$ cat config.mk
export PLATFORM = ihp-sg13g2
export DESIGN_NAME = multicycle_ctrl_flat
export DESIGN_NICKNAME = d
export VERILOG_FILES = /design/src/rtl/multicycle_ctrl_if.sv /design/src/rtl/multicycle_ctrl.sv /design/src/flat_wrapper.sv
export SDC_FILE = /design/constraint.sdc
export NUM_CORES = 1
export LEC_CHECK = 0
export BUFFER_PORTS_ARGS = -buffer_cell sg13g2_buf_4
export CORE_ASPECT_RATIO = 0.6
export CORE_MARGIN = 18
export CORE_UTILIZATION = 50
export DETAILED_ROUTE_END_ITERATION = 10
export GPL_TIMING_DRIVEN = 0
export PLACE_DENSITY = 0.83
export RECOVER_POWER = 50
export SLEW_MARGIN = 20
export SYNTH_ARGS = -nofsm -noshare
export SYNTH_HDL_FRONTEND = slang
export SYNTH_SLANG_ARGS = --single-unit
$ cat constraint.sdc
create_clock -name clk -period 1.2 [get_ports clk]
set_input_delay 0.24 -clock clk [delete_from_list [all_inputs] [get_ports clk]]
set_output_delay 0.24 -clock clk [all_outputs]
set_load 0.01 [all_outputs]
$ cat src/rtl/multicycle_ctrl_if.sv
// Controller <-> instruction memory / datapath signal bundle.
// master = controller side, slave = memory/datapath side.
interface multicycle_ctrl_if #(
  parameter int unsigned D_WIDTH   = 32,
  parameter int unsigned CNT_WIDTH = 16
);
  logic [D_WIDTH-1:0]   instr;
  logic                 imem_valid;
  logic                 EQ;
  logic                 imem_req;
  logic [D_WIDTH-1:0]   ir;
  logic                 pc_en;
  logic                 PCsrc;
  logic                 RegWrite;
  logic                 ALUsrc;
  logic                 ALUctrl;
  logic                 ImmSrc;
  logic                 illegal;
  logic [CNT_WIDTH-1:0] retired;

  modport master (
    input  instr, imem_valid, EQ,
    output imem_req, ir, pc_en, PCsrc, RegWrite, ALUsrc, ALUctrl, ImmSrc,
           illegal, retired
  );

  modport slave (
    output instr, imem_valid, EQ,
    input  imem_req, ir, pc_en, PCsrc, RegWrite, ALUsrc, ALUctrl, ImmSrc,
           illegal, retired
  );
endinterface

$ cat src/rtl/multicycle_ctrl.sv
// Multicycle fetch/decode/execute controller for addi and bne, with a sticky
// illegal-instruction trap and a saturating retired-instruction counter.
module multicycle_ctrl #(
  parameter int unsigned D_WIDTH   = 32,
  parameter int unsigned CNT_WIDTH = 16
) (
  input  logic             clk,
  input  logic             rst_n,
  multicycle_ctrl_if.master bus
);

  localparam logic [6:0] OPC_OP_IMM = 7'b0010011;
  localparam logic [6:0] OPC_BRANCH = 7'b1100011;
  localparam logic [2:0] F3_ADDI    = 3'b000;
  localparam logic [2:0] F3_BNE     = 3'b001;
  localparam logic [CNT_WIDTH-1:0] RET_MAX = {CNT_WIDTH{1'b1}};

  typedef enum logic [2:0] {
    FETCH  = 3'd0,
    DECODE = 3'd1,
    EXEC_I = 3'd2,
    EXEC_B = 3'd3,
    TRAP   = 3'd4
  } state_e;

  // Moore controls, registered from the state being entered.
  typedef struct packed {
    logic imem_req;
    logic pc_en;
    logic reg_write;
    logic alu_src;
    logic alu_ctrl;
    logic imm_src;
    logic exec_b;
  } ctrl_t;

  state_e               state_q, state_d;
  logic [D_WIDTH-1:0]   ir_q, ir_d;
  logic [CNT_WIDTH-1:0] retired_q, retired_d;
  logic                 illegal_q, illegal_d;
  ctrl_t                ctrl_q, ctrl_d;

  always_ff @(posedge clk or negedge rst_n) begin
    if (!rst_n) begin
      state_q   <= FETCH;
      ir_q      <= '0;
      retired_q <= '0;
      illegal_q <= 1'b0;
      ctrl_q    <= '0;
    end else begin
      state_q   <= state_d;
      ir_q      <= ir_d;
      retired_q <= retired_d;
      illegal_q <= illegal_d;
      ctrl_q    <= ctrl_d;
    end
  end

  always_comb begin
    state_d   = state_q;
    ir_d      = ir_q;
    retired_d = retired_q;
    illegal_d = illegal_q;
    ctrl_d    = '0;

    case (state_q)
      // The request is only live from the first edge after reset onward.
      FETCH: begin
        if (ctrl_q.imem_req && bus.imem_valid) begin
          ir_d    = bus.instr;
          state_d = DECODE;
        end
      end
      DECODE: begin
        if (ir_q[6:0] == OPC_OP_IMM && ir_q[14:12] == F3_ADDI) begin
          state_d = EXEC_I;
        end else if (ir_q[6:0] == OPC_BRANCH && ir_q[14:12] == F3_BNE) begin
          state_d = EXEC_B;
        end else begin
          state_d   = TRAP;
          illegal_d = 1'b1;
        end
      end
      EXEC_I, EXEC_B: begin
        state_d = FETCH;
        if (retired_q != RET_MAX) begin
          retired_d = retired_q + CNT_WIDTH'(1);
        end
      end
      TRAP:    state_d = TRAP;
      default: state_d = FETCH;
    endcase

    case (state_d)
      FETCH: ctrl_d.imem_req = 1'b1;
      EXEC_I: begin
        ctrl_d.alu_src   = 1'b1;
        ctrl_d.pc_en     = 1'b1;
        ctrl_d.reg_write = |ir_d[11:7];
      end
      EXEC_B: begin
        ctrl_d.alu_ctrl = 1'b1;
        ctrl_d.imm_src  = 1'b1;
        ctrl_d.pc_en    = 1'b1;
        ctrl_d.exec_b   = 1'b1;
      end
      default: ctrl_d = '0;
    endcase
  end

  assign bus.imem_req = ctrl_q.imem_req;
  assign bus.ir       = ir_q;
  assign bus.pc_en    = ctrl_q.pc_en;
  assign bus.RegWrite = ctrl_q.reg_write;
  assign bus.ALUsrc   = ctrl_q.alu_src;
  assign bus.ALUctrl  = ctrl_q.alu_ctrl;
  assign bus.ImmSrc   = ctrl_q.imm_src;
  // Branch direction follows the live EQ flag during the branch cycle.
  assign bus.PCsrc    = ctrl_q.exec_b & ~bus.EQ;
  assign bus.illegal  = illegal_q;
  assign bus.retired  = retired_q;

endmodule

$ cat src/flat_wrapper.sv
// flat-port wrapper written by rule: the top's interface ports become plain ports
module multicycle_ctrl_flat 
#(
  parameter int unsigned D_WIDTH   = 32,
  parameter int unsigned CNT_WIDTH = 16
)
  (clk, rst_n, bus_instr, bus_imem_valid, bus_EQ, bus_imem_req, bus_ir, bus_pc_en, bus_PCsrc, bus_RegWrite, bus_ALUsrc, bus_ALUctrl, bus_ImmSrc, bus_illegal, bus_retired);
  multicycle_ctrl_if #(.D_WIDTH(D_WIDTH), .CNT_WIDTH(CNT_WIDTH)) bus_i ();
  input  logic clk;
  input  logic rst_n;
  input wire logic [$bits(bus_i.instr)-1:0] bus_instr;
  input wire logic [$bits(bus_i.imem_valid)-1:0] bus_imem_valid;
  input wire logic [$bits(bus_i.EQ)-1:0] bus_EQ;
  output wire logic [$bits(bus_i.imem_req)-1:0] bus_imem_req;
  output wire logic [$bits(bus_i.ir)-1:0] bus_ir;
  output wire logic [$bits(bus_i.pc_en)-1:0] bus_pc_en;
  output wire logic [$bits(bus_i.PCsrc)-1:0] bus_PCsrc;
  output wire logic [$bits(bus_i.RegWrite)-1:0] bus_RegWrite;
  output wire logic [$bits(bus_i.ALUsrc)-1:0] bus_ALUsrc;
  output wire logic [$bits(bus_i.ALUctrl)-1:0] bus_ALUctrl;
  output wire logic [$bits(bus_i.ImmSrc)-1:0] bus_ImmSrc;
  output wire logic [$bits(bus_i.illegal)-1:0] bus_illegal;
  output wire logic [$bits(bus_i.retired)-1:0] bus_retired;
  assign bus_i.instr = bus_instr;
  assign bus_i.imem_valid = bus_imem_valid;
  assign bus_i.EQ = bus_EQ;
  assign bus_imem_req = bus_i.imem_req;
  assign bus_ir = bus_i.ir;
  assign bus_pc_en = bus_i.pc_en;
  assign bus_PCsrc = bus_i.PCsrc;
  assign bus_RegWrite = bus_i.RegWrite;
  assign bus_ALUsrc = bus_i.ALUsrc;
  assign bus_ALUctrl = bus_i.ALUctrl;
  assign bus_ImmSrc = bus_i.ImmSrc;
  assign bus_illegal = bus_i.illegal;
  assign bus_retired = bus_i.retired;
  multicycle_ctrl #(.D_WIDTH(D_WIDTH), .CNT_WIDTH(CNT_WIDTH)) u_core (.clk(clk), .rst_n(rst_n), .bus(bus_i));
endmodule
Word-level counts from Yosys, hierarchy flattened
Cells that the tools add are included.
{ "totals": {"register_bits": 59, "ram_bits": 0, "romBits": 0, "out_inout_bits": 56, "latchBits": 0, "n_memories": 0, "input_bits": 36, "wordCells": 49} }
{ "op_classes": {"muxes": 10, "magnitude_cmp": 0, "div": 0, "n_bitwise": 4, "add_sub_neg": 1, "shifts": 0, "n_eq_ne": 10, "n_reduce_logical": 12, "mul": 0} }
{ "ops": {"columns": ["op", "count"], "rows": [
  ["12-bit 2-to-1 mux", 2],
  ["16-bit by 1-bit adder with 16-bit output (second input constant)", 1],
  ["16-bit inequality test (second input constant)", 1],
  ["3-bit by 2-bit == test with 1-bit output (second input constant)", 4],
  ["3-bit 2-to-1 mux", 4],
  ["3-bit logical NOT", 3],
  ["3-bit case mux with 3 select lines", 1],
  ["7-bit by 5-bit == test with 1-bit output (second input constant)", 1],
  ["7-bit == test (second input constant)", 1],
  ["3-bit by 1-bit == test with 1-bit output (second input constant)", 2],
  ["5-bit OR reduction", 1],
  ["2-bit AND reduction", 2],
  ["2-bit OR reduction", 2],
  ["3-bit == test (second input constant)", 1],
  ["1-bit logical AND", 3],
  ["1-bit NOT", 3],
  ["3-bit AND reduction", 1],
  ["1-bit 2-to-1 mux", 2],
  ["2-bit 2-to-1 mux", 1],
  ["1-bit AND", 1]
]} }

Depth between registers and ports, before layout
{ "logic_depth": {"word_depth": 8, "ltp_mapped": 5, "depth_no_buf": 4} }

Worst setup path after synthesis
OpenSTA, ideal clock, no wires.
{ "synth_timing": {"path_kind": "reg-to-reg", "startpoint": "reg u_core.state_q[1]", "endpoint": "reg u_core.retired_q[14], in the netlist u_core.bus.retired[14]", "setup_ps": 122, "required_ps": 1078, "path_buffers": 0, "slack_ps": 144, "arrival_time_ps": 934, "path_stages_with_launch": 5, "path_cell_list": "dfrbpq_1 -> nand2b_1 -> or4_1 -> nor3_2 -> mux2_1"} }
{ "synth_between": {"elab_chain_cells": 3, "elab_cells_between_ends": 4, "cone_classes": "2 x eq/ne; 2 x reduce/logical"} }
{ "synth_rtl": {"columns": ["item", "line", "rtl"], "rows": [
  ["start, declared", "multicycle_ctrl.sv:37", "state_e state_q, state_d;"],
  ["start signal, assigned", "multicycle_ctrl.sv:51", "state_q <= state_d;"],
  ["3-bit by 2-bit == test with 1-bit output", "multicycle_ctrl.sv:66", "case (state_q)"],
  ["2-bit OR reduction (*)", "multicycle_ctrl.sv:66", null],
  ["2-bit AND reduction (no line) (*)", null, null],
  ["end signal, assigned", "multicycle_ctrl.sv:53", "retired_q <= retired_d;"],
  ["end, declared", "multicycle_ctrl.sv:39", "logic [CNT_WIDTH-1:0] retired_q, retired_d;"]
]} }
Every way passes the cells marked *; elsewhere a longest branch is shown, timed or not.
A chain may end at the register's enable or synchronous reset.

Worst setup path in the final report
Same ends and word-level chain as after synthesis.

==> flow_summary.ini <==
[pwr]
p_leak_nw = 186.0
power_mw = 5.645
comb_power_share = 0.259
seq_power_share = 0.629
p_int_mw = 4.516
peakVddDrop_mv = 14.33
switchingPower_mw = 1.129
clkPwrFrac = 0.113
power_density_nw_per_um2 = 971.9
swShare = 0.2000

[setup_path]
rrSetupSlack_ps = 70
r2r_cells = 4
cp-end-kind = flop
max_stage_delay_ps = 320
cp_max_fo = 8
arrival_ps = 1250
crit-reg2reg-launch = u_core.state_q[1]
worstPathRequired_ps = 1310
path_delay_family = simple AND/OR/NAND/NOR gates
cp-start-kind = flop
crit_type = reg -> reg
rr_endpoint = u_core.bus.retired[14]
crit_chain = nand2b_1 > or4_1 > nor3_2 > mux2_1
path_buf_inv = 0
slowest_stage = or4_1

[final_layout]
mostFrequentLayoutCells = buf_4, dfrbpq_1, mux2_1, buf_1, dlygate4sd2_1
layout-drive-gt1-share = 0.2843
n_antenna_cell = 0
final_common_cell = buf_4
register_area_um2 = 2754
n_fill_cell = 366
final_nets = 344
multi_input_area_um2 = 1459
area_growth_pct = 35.92

[placed_design]
pre_cts_slack_ps = -153.5
portBuffers = 91
dp_hpwl_um = 6931
gp_congestion = 0.5459

[synth]
synth_warnings = 1
synth_cell_types = 26
ys_seq_area_frac = 0.6420
syn-num-nets = 225
ys_ff_latch = 56
syn-cell-area_um2 = 4273
syn_inst = 189
avgSynthCellArea_um2 = 22.61

[routing]
avgViaCountPerCell = 5.676
first_pass_iters = 4
wl_per_cell_um = 28.50
wirelength_um = 8720
drtAntennaViolNets = 0
num_vias = 1737
drc = 0
drt_iter0_drc = 70

[sta]
setup_ws_ps = 66.50
maxSlewHeadroom = 0.8887
setup_viol = 0
skew_ps = 4.068
fin_crit_ps = 1133
drv_fanout = 0
drv_slew = 0
fmax_mhz = 882.2
min_period_over_period = 0.9446
tightest_slew_ps = 279.0
hold_violations = 0

[clocking]
cts_tree = built
cts_buffer_depth = 2
clock_latency_ps = 230
cts_root_buf = buf_4
htree_levels = 3
path_clk_slew_ps = 50
clock_sinks = 56
cts_buffers = 9

[min_path]
hp-start = bus_instr[15]
whs_path_depth = 2
hold_path_end = u_core.bus.ir[15]
hold_path.class = in -> reg

[grt]
grt_pass1_vias = 1942
antenna_found_initial = 0
grt-ovfl-total = 0
grt_pass1_wl_um = 13270
grt_max_degree = 9
grt_usage = 0.07337

[floorplanning]
num_tap_cells = 0
initial_core_util = 0.5276
core_area_um2 = 8099
ios = 92
die_h_um = 107.6
die_w_um = 155.3
rows = 18
die_area_um2 = 16720

[run]
cap_viol_max_count = 0

[status]
status = finished clean
logic make-up after synthesis:
family,count (synthesis),share of synthesized area
xor+xnor,2,0.006794
flops,56,0.6420
buf+inv,12,0.01911
mux,35,0.1490
compound gates,20,0.04458
simple gates,64,0.1384
repair_timing:
item	4_1_cts	5_1_grt
gates cloned	0	0
endpoints found under the hold margin	0	0
pin swaps	0	4
endpoints found under the setup margin	23	34
resized for setup	2	12
setup buffers	2	2
hold buffers	0	0
registers in the layout, indices dropped and copies added, names as in the netlist:
signal,flops
u_core.bus.ALUctrl,1
u_core.bus.ALUsrc,1
u_core.bus.RegWrite,1
u_core.bus.illegal,1
u_core.bus.imem_req,1
u_core.bus.ir,32
u_core.bus.retired,16
u_core.state_q,3
layer usage:
| metal | share of wire | wire (µm) | up-vias | GRT usage |
|---|---|---|---|---|
| Metal4 | 0.0084 | 73 | 0 | 0.0002896 |
| Metal2 | 0.49 | 4310 | 787 | 0.1671 |
| Metal3 | 0.50 | 4336 | 10 | 0.1307 |
| Metal1 | - | - | 940 | - |
| Metal5 | 0 | 0 | - | 0 |
synth_stat cells (all sizes together):
library cell	instances	area [µm²]
o21ai	3	27.22
and3	2	25.40
or3	1	14.52
nand4	2	21.77
nor4	4	43.55
a22oi	1	10.85
buf	5	43.55
nand2	5	36.29
nor2b	5	45.36
inv	7	38.10
a21o	2	25.40
nor2	16	116.1
and4	1	14.52
nand2b	7	63.50
mux2	35	636.9
and2	5	45.36
dfrbpq	56	2743
nor3	7	78.02
or2	1	9.072
a21oi	14	127.0
xnor2	2	29.03
or4	1	14.52
nand3	7	63.50
worst max-delay path by stage:
stage,startpoint,end,slack (ps),cells past startpoint
after floorplan,u_core.state_q[1],u_core.bus.retired[14],140,4
after global placement,bus_imem_valid,u_core.bus.ir[30],50,6
after detailed placement,bus_imem_valid,u_core.bus.ir[31],-150,7
after CTS,u_core.state_q[1],u_core.bus.ir[7],10,5
after global routing,u_core.bus.ir[3],u_core.state_q[0],-40,4
final,u_core.state_q[1],u_core.bus.retired[14],70,4
cell type report:
class,count,share of cell area
clock buffer,9,0.02249
multi-input combinational,121,0.2512
sequential,56,0.4742
buffer,5,0.007498
inverter,7,0.006560
timing repair buffer,108,0.2381
metrics by stage:
| step | utilization | TNS [ps] | instance area [µm²] | std cells | hold WS, ps |
|---|---|---|---|---|---|
| after global placement | 0.6906 | 0 | 5594 | 280 | 278.2 |
| after global routing | 0.7171 | -48.21 | 5808 | 306 | 170.2 |
| after floorplan | - | 0 | 4273 | 189 | 289.1 |
| after CTS | 0.7207 | 0 | 5837 | 304 | 188.8 |
| final | 0.7171 | 0 | 5808 | 306 | 201.1 |
| after detailed placement | 0.7023 | -2825 | 5688 | 293 | 298.3 |
power by group through the flow:
stage	Sequential, mW	Combinational, mW	Clock [mW]
after global placement	3.60	1.55	0
after floorplan	3.66	0.610	0
final	3.55	1.46	0.637
after CTS	3.59	1.61	0.661
after detailed placement	3.61	1.61	0
after global routing	3.61	1.59	0.734
No activity file was read; power rests on OpenSTA's default activity.
